$ cat src/rtl/ram2x2_write_arbiter.sv
// Round-robin arbiter for the RAM2x2bit write port; all outputs registered.
// Optional per-requester commit counters are enabled by defining ARB_WRITE_COUNT_EN.
module ram2x2_write_arbiter #(
    parameter int ADDR_W = 1,
    parameter int DATA_W = 2,
    parameter int CNT_W  = 8
) (
    input  logic              clk,
    input  logic              reset,
    input  logic              req_a,
    input  logic [ADDR_W-1:0] addr_a,
    input  logic [DATA_W-1:0] data_a,
    input  logic              req_b,
    input  logic [ADDR_W-1:0] addr_b,
    input  logic [DATA_W-1:0] data_b,
    output logic              ack_a,
    output logic              ack_b,
    output logic              Write_Enable,
    output logic [ADDR_W-1:0] Write_Address,
    output logic [DATA_W-1:0] Write_Data,
`ifdef ARB_WRITE_COUNT_EN
    output logic [CNT_W-1:0]  cnt_a,
    output logic [CNT_W-1:0]  cnt_b,
`endif
    output logic              last_grant
);

    typedef enum logic [1:0] {
        IDLE = 2'd0,
        WR_A = 2'd1,
        WR_B = 2'd2
    } state_e;

    state_e            state_q, state_d;
    logic              we_q, we_d;
    logic              ack_a_q, ack_a_d;
    logic              ack_b_q, ack_b_d;
    logic [ADDR_W-1:0] waddr_q, waddr_d;
    logic [DATA_W-1:0] wdata_q, wdata_d;
    logic              last_grant_q, last_grant_d;
    logic              elig_a, elig_b;

    // A requester is masked during its own ack cycle so one request gives one write.
    always_comb begin
        elig_a = req_a && (state_q != WR_A);
        elig_b = req_b && (state_q != WR_B);
    end

    always_comb begin
        state_d      = IDLE;
        we_d         = 1'b0;
        ack_a_d      = 1'b0;
        ack_b_d      = 1'b0;
        waddr_d      = waddr_q;
        wdata_d      = wdata_q;
        last_grant_d = last_grant_q;
        if (elig_a && (!elig_b || last_grant_q)) begin
            state_d      = WR_A;
            we_d         = 1'b1;
            ack_a_d      = 1'b1;
            waddr_d      = addr_a;
            wdata_d      = data_a;
            last_grant_d = 1'b0;
        end else if (elig_b) begin
            state_d      = WR_B;
            we_d         = 1'b1;
            ack_b_d      = 1'b1;
            waddr_d      = addr_b;
            wdata_d      = data_b;
            last_grant_d = 1'b1;
        end
    end

    always_ff @(posedge clk) begin
        if (reset) begin
            state_q      <= IDLE;
            we_q         <= 1'b0;
            ack_a_q      <= 1'b0;
            ack_b_q      <= 1'b0;
            waddr_q      <= '0;
            wdata_q      <= '0;
            last_grant_q <= 1'b1;
        end else begin
            state_q      <= state_d;
            we_q         <= we_d;
            ack_a_q      <= ack_a_d;
            ack_b_q      <= ack_b_d;
            waddr_q      <= waddr_d;
            wdata_q      <= wdata_d;
            last_grant_q <= last_grant_d;
        end
    end

    assign ack_a         = ack_a_q;
    assign ack_b         = ack_b_q;
    assign Write_Enable  = we_q;
    assign Write_Address = waddr_q;
    assign Write_Data    = wdata_q;
    assign last_grant    = last_grant_q;

`ifdef ARB_WRITE_COUNT_EN
    logic [CNT_W-1:0] cnt_a_q, cnt_a_d;
    logic [CNT_W-1:0] cnt_b_q, cnt_b_d;

    // Saturating commit counters.
    always_comb begin
        cnt_a_d = cnt_a_q;
        cnt_b_d = cnt_b_q;
        if (ack_a_q && (cnt_a_q != '1)) cnt_a_d = cnt_a_q + 1'b1;
        if (ack_b_q && (cnt_b_q != '1)) cnt_b_d = cnt_b_q + 1'b1;
    end

    always_ff @(posedge clk) begin
        if (reset) begin
            cnt_a_q <= '0;
            cnt_b_q <= '0;
        end else begin
            cnt_a_q <= cnt_a_d;
            cnt_b_q <= cnt_b_d;
        end
    end

    assign cnt_a = cnt_a_q;
    assign cnt_b = cnt_b_q;
`endif

endmodule

$ cat config.mk
export PLATFORM = ihp-sg13g2
export DESIGN_NAME = ram2x2_write_arbiter
export DESIGN_NICKNAME = d
export VERILOG_FILES = /design/src/rtl/ram2x2_write_arbiter.sv
export SDC_FILE = /design/constraint.sdc
export NUM_CORES = 1
export LEC_CHECK = 0
export BUFFER_PORTS_ARGS = -buffer_cell sg13g2_buf_2
export CORE_AREA = 18 18 81 84
export DETAILED_ROUTE_END_ITERATION = 10
export DIE_AREA = 0 0 99 102
export SLEW_MARGIN = 20
export SYNTH_ARGS = -nofsm -noshare
export SYNTH_HDL_FRONTEND = slang
export SYNTH_SLANG_ARGS = --single-unit
$ cat constraint.sdc
create_clock -name clk -period 0.86 [get_ports clk]
set_clock_uncertainty 0.15 [all_clocks]
set_input_delay 0.086 -clock clk [delete_from_list [all_inputs] [get_ports clk]]
set_output_delay 0.086 -clock clk [all_outputs]
set_load 0.005 [all_outputs]
* Word level (Yosys, flattened, before mapping)
Cells that the tools add are included.
** Cells by class
- Add/subtract/negate cells :: 0
- Multiply operators :: 0
- Divide/modulo/power cells :: 0
- Magnitude comparators :: 0
- Equality and inequality tests :: 2
- Shifts and indexed selects :: 0
- Multiplexer cells :: 11
- Bitwise gates (word level) :: 0
- Reduce and logical (&&, ||, !) cells :: 7
** Operators with widths (number)
- 2-to-1 mux 1 bit :: 8
- 2-to-1 mux 2 bit :: 3
- logical AND 1 bit :: 3
- != test 2 x 1 -> 1 bit, second input constant :: 1
- != test 2 bit, second input constant :: 1
- nonzero test 2 bit :: 1
- OR reduction 2 bit :: 1
- zero test 1 bit :: 1
- logical OR 1 bit :: 1
** Storage, ports and cells
- Bits in registers :: 9
- Bits in latches :: 0
- RAM bits :: 0
- Bits in read-only memories :: 0
- Input port bits :: 10
- Output and inout port bits :: 7
- Word-level logic and storage cells :: 28
- Memories kept :: 0

* Depth between registers and ports, before layout
Gate-level depths: netlist (run 1).
- Depth in word-level cells :: 6
- Mapped depth :: 4
- Gate-level depth less buffers :: 4

* Worst setup path before layout (run 1)
OpenSTA, ideal clock, no wires.
- Path kind :: reg-to-reg
- Start point :: register state_q[1]
- End point :: register waddr_q, in the netlist Write_Address
- Library setup time :: 138 ps
- Arrival time :: 617 ps
- Data required time :: 572 ps
- Slack :: -45 ps
- Stages on the path, launching flop included :: 5
- Buffers on the path :: 0
- Period minus slack after synthesis :: 905 ps
- Cell sequence :: dfrbpq_1 -> nor2b_2 -> nand3b_1 -> nand3_1 -> a221oi_1
** Between the ends
- Word-level cells in the longest chain between the ends :: 6
- Elaborated cells on any way between the ends :: 9
- Those cells by class :: eq/ne: 2; mux: 1; reduce/logical: 6
** RTL lines
- from (decl) :: line 34 : state_e state_q, state_d;
- from (signal assigned) :: line 84 : state_q <= state_d;
- != test 2 bit :: line 46 : elig_b = req_b && (state_q != WR_B);
- logical AND 1 bit :: line 46
- zero test 1 bit :: line 57 : if (elig_a && (!elig_b || last_grant_q)) begin
- logical OR 1 bit :: line 57
- logical AND 1 bit :: line 57
- 2-to-1 mux 1 bit / nonzero test 2 bit (equally long branches)
- to (signal assigned) :: line 88 : waddr_q <= waddr_d;
- to (decl) :: line 38 : logic [ADDR_W-1:0] waddr_q, waddr_d;
Parallel ways exist; a longest one is shown, timed or not.
A chain may end at the register's enable or synchronous reset.

* Final worst setup path (run 1)
- Start point :: register state_q[1]
- End point :: register wdata_q[1], in the netlist Write_Data[1]
** Between the ends
- Word-level cells in the longest chain between the ends :: 6
- Elaborated cells on any way between the ends :: 9
- Those cells by class :: eq/ne: 2; mux: 1; reduce/logical: 6
** RTL lines
- != test 2 bit :: line 46
- logical AND 1 bit :: line 46
- zero test 1 bit :: line 57
- logical OR 1 bit :: line 57
- logical AND 1 bit :: line 57
- 2-to-1 mux 2 bit / nonzero test 2 bit (equally long branches)
- to (signal assigned) :: line 89 : wdata_q <= wdata_d;
- to (decl) :: line 39 : logic [DATA_W-1:0] wdata_q, wdata_d;
Parallel ways exist; a longest one is shown, timed or not.

==> results.md, run 1 <==
- Outcome: complete, but fails checks
- Failing checks: negative setup slack
- Min-Delay Path Depth: 3
- VDD IR-drop max: approximately 0.0022 V
- Final cell count without fillers: 81
- WL per Instance: slightly below 20 um
- RR Startpoint: state_q[1]$_SDFF_PP0_
- Die Y: 102 um
- Compound-Gate Fraction of Synth Area: approximately 15%
- Slew Viols, Final: 0
- Hold crit path type: primary input to register
- DPL Wire Length: about 1300 um
- # Taps: 0
- CTS buffer count: 3
- Top area cells in the synthesized netlist: dfrbpq_1, nand3b_1, o21ai_1
- Synth unique cells: 15
- Reg2reg setup slack: -0.11 ns
- WP data arrival: between 0.8 and 0.9 ns
- Most common cell after layout, fill and taps aside: buf_2
- Setup-failing EPs final: 5
- Synthesized cell area: around 680 um^2
- Root buf cell: buf_2
- Synth warn: 1
- Syn-to-layout area delta: 55.2%
- I/O pin count: 17
- Placeable Area: ~4000 um^2
- Final Routed Wirelength: approximately 1600 um
- 1st-iter DRT viols: 16
- Router iterations before antenna repair: 4
- Yosys top cell by area: dfrbpq_1
- Max H-tree Level: 1
- Total track usage: 2.39%
- Via density: ~4.6
- Min cycle time layout: 0.970 ns
- # DRC: 0
- Worst Hold Endpoint: state_q[0]$_SDFF_PP0_
- Post-synthesis mux area share: 0%
- Largest family of logic cells by synthesized area: simple AND/OR/NAND/NOR gates
- Worst min-delay path startpoint: req_a
- Metal3 wire len: about 750 um
- Final period util: 113%
- Largest net degree at the start of global routing: 8
- Clock Path Buffers: 2
- Setup ws final: -0.110 ns
- Sequential share of the synthesized area: roughly 50%
- Dpl cells: 70
- #FFs+latches synth: 7
- Via count: about 380
- Gp weighted congestion: between 0.4 and 0.5
- CTS tree: done
- Syn Inst Count: a little over 40
- Vias in the first global route: approximately 420
- DRT antenna net count: 0
- FF-to-FF path depth: 4
- WL Metal2: around 800 um
- Crit path max fanout: 3
- Yosys top cell area share: around half
- Routed wl Metal4: approximately 23 um
- F_max: slightly above 1 GHz
- GR Overflow Total: 0
- Worst rel slew slack: about 95%
- RSZ-0062 raised after global routing: yes
- Antenna Cells: 0
- Final-report hold violation count: 0
- Avg Inst Size Synth: 16.6 um^2
- Clk sinks: 7
- R2r endpoint: Write_Data[1]$_SDFFE_PP0P_
- Post-route cell area: about 1100 um^2
- Final #Nets: 92
- Leak Pwr: 188 nW
- Row count: 17
- Die area: roughly 10000 um^2
- Die Span X: about 100 um
- Top sig layer: Metal4
- Placed Area: ~900 um^2
- First-pass GRT wire length: 2520 um
- Worst-margin pin slew: 0.136 ns
- Max-fanout violation count: 0
- Most frequent cells in the layout: buf_2, tiehi, buf_1
- CP Launch Type: register
- WP data required: between 0.7 and 0.8 ns
- Port buffer count: 16
- Xor and xnor area share after synthesis: 0%
- Worst Setup End Kind: register
- Antenna violations before repair: 0
- Simple-gate share of the synthesized area: a little under a third
- Power per cell area: roughly 720 nW/um^2
- Clk slew on worst S/H paths: 0.05 ns
- Kind of critical path: register to register
- Share of cells above drive strength 1: 37.0%
- Initial Utilization: approximately 17%
- Clock Latency Late Sink: about 0.15 ns
- Max-capacitance violation count: 0
registers in the layout (all words and copies together) (netlist names):
register       flops
Write_Address      1
Write_Data         2
state_q            2
Write_Enable       1
last_grant         1
routing by layer:
layer / vias to the layer above / GRT usage (%)
Metal5: - / 0
Metal3: 6 / 4.35
Metal2: 149 / 5.27
Metal4: 0 / 0
Metal1: 221 / -
critical path, stage by stage, from the launching register on:
cell and delay, ns:
dfrbpq_2 0.20, nor2b_2 0.13, nand3b_1 0.12, nand3_1 0.10
a221oi_1 0.13
metrics by stage:
stage | power [W] | hold WS, ns | setup slack [ns] | utilization (%) | setup TNS [ns]
CTS | 0.000764 | 0.0354 | -0.121 | 25.8 | -0.514
global route | 0.000801 | 0.0528 | -0.181 | 26.3 | -0.849
global placement | 0.000599 | 0.115 | -0.0893 | 23.0 | -0.277
floorplan | 0.000540 | -0.00825 | -0.0310 | - | -0.0930
detailed placement | 0.000601 | 0.121 | -0.0971 | 23.0 | -0.290
finish | 0.000764 | 0.0384 | -0.110 | 26.3 | -0.422
kinds of logic after synthesis:
| kind of cell | after synthesis |
|---|---|
| AND/OR/NAND/NOR | 20 |
| AO/OA/AOI/OAI | 9 |
| flip-flops | 7 |
| buffers and inverters | 4 |
| other | 1 |
timing repair:
item | 4_1_cts | 5_1_grt
endpoints found under the setup margin | 4 | 7
hold buffers | 4 | 0
gates resized for setup | 0 | 5
pin swaps | 1 | 2
setup buffers | 2 | 3
hold endpoints to repair | 7 | 0
power by group:
group / switching [W] / total (W) / internal, W
Combinational: 0.0000602 / 0.000137 / 0.0000770
Sequential: 0.00000904 / 0.000478 / 0.000469
Clock: 0.0000765 / 0.000149 / 0.0000724
Total: 0.000146 / 0.000764 / 0.000618
area by class of cell:
type / count / area, um^2
fillers: 286 / 2950
flip-flops and latches: 7 / 347
multi-input cells: 29 / 316
repair buffers: 30 / 288
tie cells: 7 / 50.8
clock buffers: 3 / 27.2
inverters: 4 / 21.8
clock inverters: 1 / 5.44
synth_stat cells, drive strengths merged:
master  count
dfrbpq      7
nand3b      5
o21ai       5
inv         4
nand2b      4
a221oi      3
nand3       3
nand2       2
nor2        2
nor2b       2
a21oi       1
nor3        1
or2         1
tiehi       1
worst max path at each step:
stage,depth (start not counted),from,endpoint,slack [ns]
finish,4,state_q[1]$_SDFF_PP0_,Write_Data[1]$_SDFFE_PP0P_,-0.11
global route,5,state_q[1]$_SDFF_PP0_,Write_Data[1]$_SDFFE_PP0P_,-0.18
CTS,4,state_q[1]$_SDFF_PP0_,Write_Data[1]$_SDFFE_PP0P_,-0.12
detailed placement,4,state_q[1]$_SDFF_PP0_,Write_Data[1]$_SDFFE_PP0P_,-0.1
global placement,4,state_q[1]$_SDFF_PP0_,Write_Data[1]$_SDFFE_PP0P_,-0.09
floorplan,4,state_q[1]$_SDFF_PP0_,Write_Address$_SDFFE_PP0P_,-0.03
No activity file was read; power rests on OpenSTA's default activity.
==> inputs of run 2 (changes only) <==
==> constraint.sdc (replaced) <==
create_clock -name clk -period 1.2 [get_ports clk]
set_clock_uncertainty 0.15 [all_clocks]
set_input_delay 0.12 -clock clk [delete_from_list [all_inputs] [get_ports clk]]
set_output_delay 0.12 -clock clk [all_outputs]
set_load 0.005 [all_outputs]
==> run 2 against run 1 <==
Effect of this change: maximum frequency decreased by 5.8%; wire length down 2.8%; setup slack improved by 0.28 ns; sequential share of layout area rose by 3.9 points; total power fell by 30%; clock-buffer cell count unchanged; worst hold slack worse by 0.023 ns; the flow now finishes without violations; largest power group unchanged; register-to-register slack better by 0.28 ns; design area fell by 12%.
==> results.md, run 2 (synthesis results as in run 1) <==
- Origin of the worst setup path: state_q[1]$_SDFF_PP0_
- Critical-path cell list: nor2b_2 -> nor2b_2 -> o21ai_1 -> a221oi_1
- WP data arrival: approximately 0.9 ns
- Final period util: about 86%
- Clock Latency Late Sink: about 0.15 ns
- Hold crit path type: primary input to register
- Antenna Cells: 0
- DPL Wire Length: between 1000 and 1500 um
- Final Util: a little under a quarter
- Fillcell total: between 200 and 300
- Slew Viols, Final: 0
- I/O pin count: 17
- Sequential power share: between 60% and 70%
- RR Startpoint: state_q[1]$_SDFF_PP0_
- Worst rel slew slack: 92.2%
- CTS buffer count: 3
- CP max-delay cell: dfrbpq_1
- Largest net degree at the start of global routing: 8
- VDD IR-drop max: roughly 0.0024 V
- Clk slew on worst S/H paths: about 0.05 ns
- DRT antenna net count: 0
- Row count: 17
- Max H-tree Level: 1
- Delay of the slowest critical-path stage: approximately 0.21 ns
- Port buffer count: 16
- Via count: roughly 340
- F_max: ~0.97 GHz
- Total track usage: under 10%
- Via density: 4.94
- Comb power frac: 15.2%
- Final Routed Wirelength: roughly 1500 um
- Final cell count without fillers: 69
- Clk pwr share: between 20% and 30%
- Clk sinks: 7
- Most frequent cells in the layout: buf_2, dfrbpq_1, tiehi
- CTS tree: done
- Worst Setup End Kind: register
- Die Span X: between 90 and 100 um
- Vias in the first global route: 384
- # DRC: 0
- Die Y: slightly above 100 um
- Final #Nets: 80
- Power per cell area: ~570 nW/um^2
- Min cycle time layout: just over 1 ns
- GR Overflow Total: 0
- CP Capture Point: Write_Data[1]$_SDFFE_PP0P_
- Gp weighted congestion: slightly below 0.5
- Dpl cells: 63
- 1st-iter DRT viols: 40
- WL per Instance: around 22 um
- Placeable Area: ~4000 um^2
- Leak Pwr: 193 nW
- P_int: around 0.00043 W
- Outcome: finished clean
- FF-to-FF path depth: 4
- R2r endpoint: Write_Data[1]$_SDFFE_PP0P_
- Die area: 10100 um^2
- Reg2reg setup slack: ~0.17 ns
- Switching Power: 0.000104 W
- First-pass GRT wire length: 2470 um
- Final-report hold violation count: 0
- # Taps: 0
- CP Launch Type: register
- WP data required: roughly 1.1 ns
- Clock Path Buffers: 2
- TNS Setup: 0 ns
- Max-fanout violation count: 0
- Hold slack: between 0.015 and 0.02 ns
- Syn-to-layout area delta: 37.3%
- Post-CTS sizing: 0
- Most common cell after layout, fill and taps aside: buf_2
- Antenna violations before repair: 0
- RSZ-0062 raised after global routing: no
- Worst-margin pin slew: about 0.19 ns
- Root buf cell: buf_2
- CP most frequent cell: nor2b_2
- Share of cells above drive strength 1: approximately a third
- Kind of critical path: register to register
- Router iterations before antenna repair: 3
- Sw frac: 19.6%
- Max-capacitance violation count: 0
- Initial Utilization: 17.0%
- Setup-failing EPs final: 0
- Crit path max fanout: 4
run 2: changes by cell type in the layout (fill, tap and decap cells not counted):
cell,delta
dfrbpq_2,-2
nor2_1,+1
buf_2,-3
buf_1,-7
nand2_2,-1
dlygate4sd3_1,-2
nor2_2,-1
nand2_1,+1
dfrbpq_1,+2
run 2: worst max-delay path, delay by kind of cell, from the launching register on:
kind / cells / cell delay (ns)
compound gates: 2 / 0.31
flops: 1 / 0.21
simple gates: 2 / 0.21
run 2: worst min path at each step:
stage / startpoint / to / slack, ns / cells past startpoint
floorplan: reset / Write_Address$_SDFFE_PP0P_ / 0.03 / 1
global placement: Write_Data[0]$_SDFFE_PP0P_ / Write_Data[0]$_SDFFE_PP0P_ / 0.15 / 2
detailed placement: reset / state_q[1]$_SDFF_PP0_ / 0.15 / 2
CTS: data_b[0] / Write_Data[0]$_SDFFE_PP0P_ / 0.02 / 3
global route: data_b[0] / Write_Data[0]$_SDFFE_PP0P_ / 0.009 / 3
finish: data_b[1] / Write_Data[1]$_SDFFE_PP0P_ / 0.02 / 3
run 2: per-layer routing:
metal	track usage, %	routed length (um)
Metal5	0	0
Metal3	4.38	717
Metal2	5.31	830
Metal4	0	0
run 2: power by group through the flow:
stage | registers, W | logic, W | clock network (W)
finish | 0.000342 | 0.0000809 | 0.000111
global placement | 0.000346 | 0.0000764 | 0
detailed placement | 0.000346 | 0.0000775 | 0
CTS | 0.000342 | 0.0000821 | 0.000113
floorplan | 0.000346 | 0.0000404 | 0
global route | 0.000344 | 0.0000923 | 0.000124
run 2: what timing repair did:
item,CTS,global route
endpoints found under the hold margin,6,0
setup buffers,0,0
hold buffers,2,0
run 2: layout make-up:
cell class              count  area (um^2)  area share [%]
clock buffers               3         27.2            2.91
repair buffers             18          178            19.0
inverters                   4         21.8            2.33
clock inverters             1         5.44           0.583
multi-input cells          29          308            33.0
flip-flops and latches      7          343            36.7
tie cells                   7         50.8            5.44
run 2: through the flow:
step	setup slack [ns]	cell area (um^2)	power [W]
2_1_floorplan	0.295	724	0.000386
3_3_place_gp	0.231	869	0.000422
3_5_place_dp	0.184	869	0.000424
4_1_cts	0.154	934	0.000538
5_1_grt	0.0473	934	0.000561
6_report	0.170	934	0.000534
==> inputs of run 3 (changes only) <==
--- a/config.mk
+++ b/config.mk
@@ -6,9 +6,10 @@
 export NUM_CORES = 1
 export LEC_CHECK = 0
 export BUFFER_PORTS_ARGS = -buffer_cell sg13g2_buf_2
-export CORE_AREA = 18 18 81 84
+export CORE_AREA = 25 25 88 91
 export DETAILED_ROUTE_END_ITERATION = 10
-export DIE_AREA = 0 0 99 102
+export DIE_AREA = 0 0 113 116
+export PLACE_DENSITY_LB_ADDON = 0.25
 export SLEW_MARGIN = 20
 export SYNTH_ARGS = -nofsm -noshare
 export SYNTH_HDL_FRONTEND = slang
==> run 3 against run 2 <==
Effect of this change: setup slack better by 0.023 ns; non-clock buffer count down 1; utilization down 0.41 points; highest routed layer unchanged; clock-buffer cell count unchanged; largest power group unchanged; largest cell class unchanged; critical path type unchanged.
==> results.md, run 3 (synthesis results as in run 1) <==
- CTS tree: done
- Slew Viols, Final: 0
- WP data required: roughly 1.1 ns
- Worst Setup End Kind: register
- Post-CTS sizing: 0
- Metal2 Usage GRT: 4.22%
- Setup bufs post-CTS: 0
- Metal4 Use GR: 0%
- # DRC: 0
- Final-report hold violation count: 0
- RR Startpoint: state_q[1]$_SDFF_PP0_
- Port buffer count: 16
- TNS Setup: 0 ns
- Die Y: ~120 um
- Final #Nets: 79
- Tot Pwr: roughly 0.00053 W
- Post-route cell area: between 900 and 1000 um^2
- Via density: slightly below 5
- Largest net degree at the start of global routing: 8
- Routed wl Metal4: 0 um
- Worst min-delay path startpoint: addr_b
- Syn-to-layout area delta: 34.9%
- Vias in the first global route: between 300 and 400
- Root buf cell: buf_2
- Max-capacitance violation count: 0
- Clock Path Buffers: 2
- GR Overflow Total: 0
- Clk slew on worst S/H paths: approximately 0.050 ns
- Most common cell after layout, fill and taps aside: buf_2
- CTS buffer count: 3
- Antenna Cells: 0
- Setup-failing EPs final: 0
- Kind of critical path: register to register
- DRT antenna net count: 0
- CP Launch Type: register
- Origin of the worst setup path: state_q[1]$_SDFF_PP0_
- Max H-tree Level: 1
- Antenna violations before repair: 0
- WL per Instance: approximately 23 um
- Gp weighted congestion: ~0.49
- Hold crit path type: primary input to register
- WL Metal2: approximately 840 um
- Hold slack: around 0.0037 ns
- Placed Area: between 800 and 900 um^2
- WP data arrival: 0.87 ns
- F_max: just under 1 GHz
- VDD IR-drop max: between 0.003 and 0.004 V
- Most frequent cells in the layout: buf_2, dfrbpq_1, tiehi
- RSZ-0062 raised after global routing: no
- Worst-margin pin slew: roughly 0.2 ns
- Via count: between 300 and 400
- Crit path max fanout: 4
- Final period util: between 80% and 90%
- Grt peak-use layer: Metal2
- Router iterations before antenna repair: 4
- DPL Wire Length: 1340 um
- GR Metal3 Demand/Resource: under 10%
- Outcome: finished clean
- Clock Latency Late Sink: 0.15 ns
- First-pass GRT wire length: ~2400 um
- Power per cell area: 575 nW/um^2
- Clk sinks: 7
- Die Span X: 113 um
- Leak Pwr: about 200 nW
- Row count: 17
- Max-fanout violation count: 0
- 1st-iter DRT viols: 27
- Worst rel slew slack: just over 90%
- Metal3 wire len: approximately 700 um
- Min cycle time layout: roughly 1 ns
- # Taps: 0
- Placeable Area: between 4000 and 5000 um^2
- Total track usage: 1.78%
- Hold Buf Count CTS: 1
- Die area: about 13000 um^2
- Final Routed Wirelength: around 1600 um
- I/O pin count: 17
- Share of cells above drive strength 1: about 34%
- Initial Utilization: ~17%
==> run 3: cell types whose count changed in the layout (fill, tap and decap cells not counted), sizes merged <==
| cell | change |
|---|---|
| dlygate4sd3 | -1 |
==> run 3: where the power goes <==
| part | switching (W) | internal [W] |
|---|---|---|
| clock network | 0.0000565 | 0.0000519 |
| registers | 0.00000721 | 0.000335 |
| logic | 0.0000371 | 0.0000408 |
==> run 3: layout make-up <==
type | instances | area (um^2)
repair buffers | 17 | 161
inverters | 4 | 21.8
clock inverters | 1 | 5.44
clock buffers | 3 | 27.2
fillers | 298 | 3090
tie cells | 7 | 50.8
flip-flops and latches | 7 | 343
multi-input cells | 29 | 308
==> run 3: worst max-delay path, stage by stage, from the launching register on <==
cell	delay, ns
dfrbpq_1	0.21
nor2b_2	0.14
nor2b_2	0.06
o21ai_1	0.18
a221oi_1	0.12
==> run 3: routing by layer <==
layer	up-vias	part of all wire, %
Metal2	137	54
Metal3	0	46
Metal5	-	0
Metal1	196	-
Metal4	0	0
==> run 3: metrics by stage <==
step                      setup slack [ns]  utilization (%)  cells
after global routing                0.0706             22.9     68
final                                0.192             22.9     68
after CTS                            0.172             22.9     68
after global placement               0.196             21.7     63
after floorplan                      0.295                -     47
after detailed placement             0.186             21.7     63
==> run 3: path summary, 6_finish.rpt <==
kind | end | slack [ns] | cells past startpoint
min reg2reg | Write_Data[1]$_SDFFE_PP0P_ | 0.15 | 2
min | Write_Address$_SDFFE_PP0P_ | 0.004 | 3
max reg2reg | Write_Data[0]$_SDFFE_PP0P_ | 0.19 | 4
max | Write_Data[0]$_SDFFE_PP0P_ | 0.19 | 4
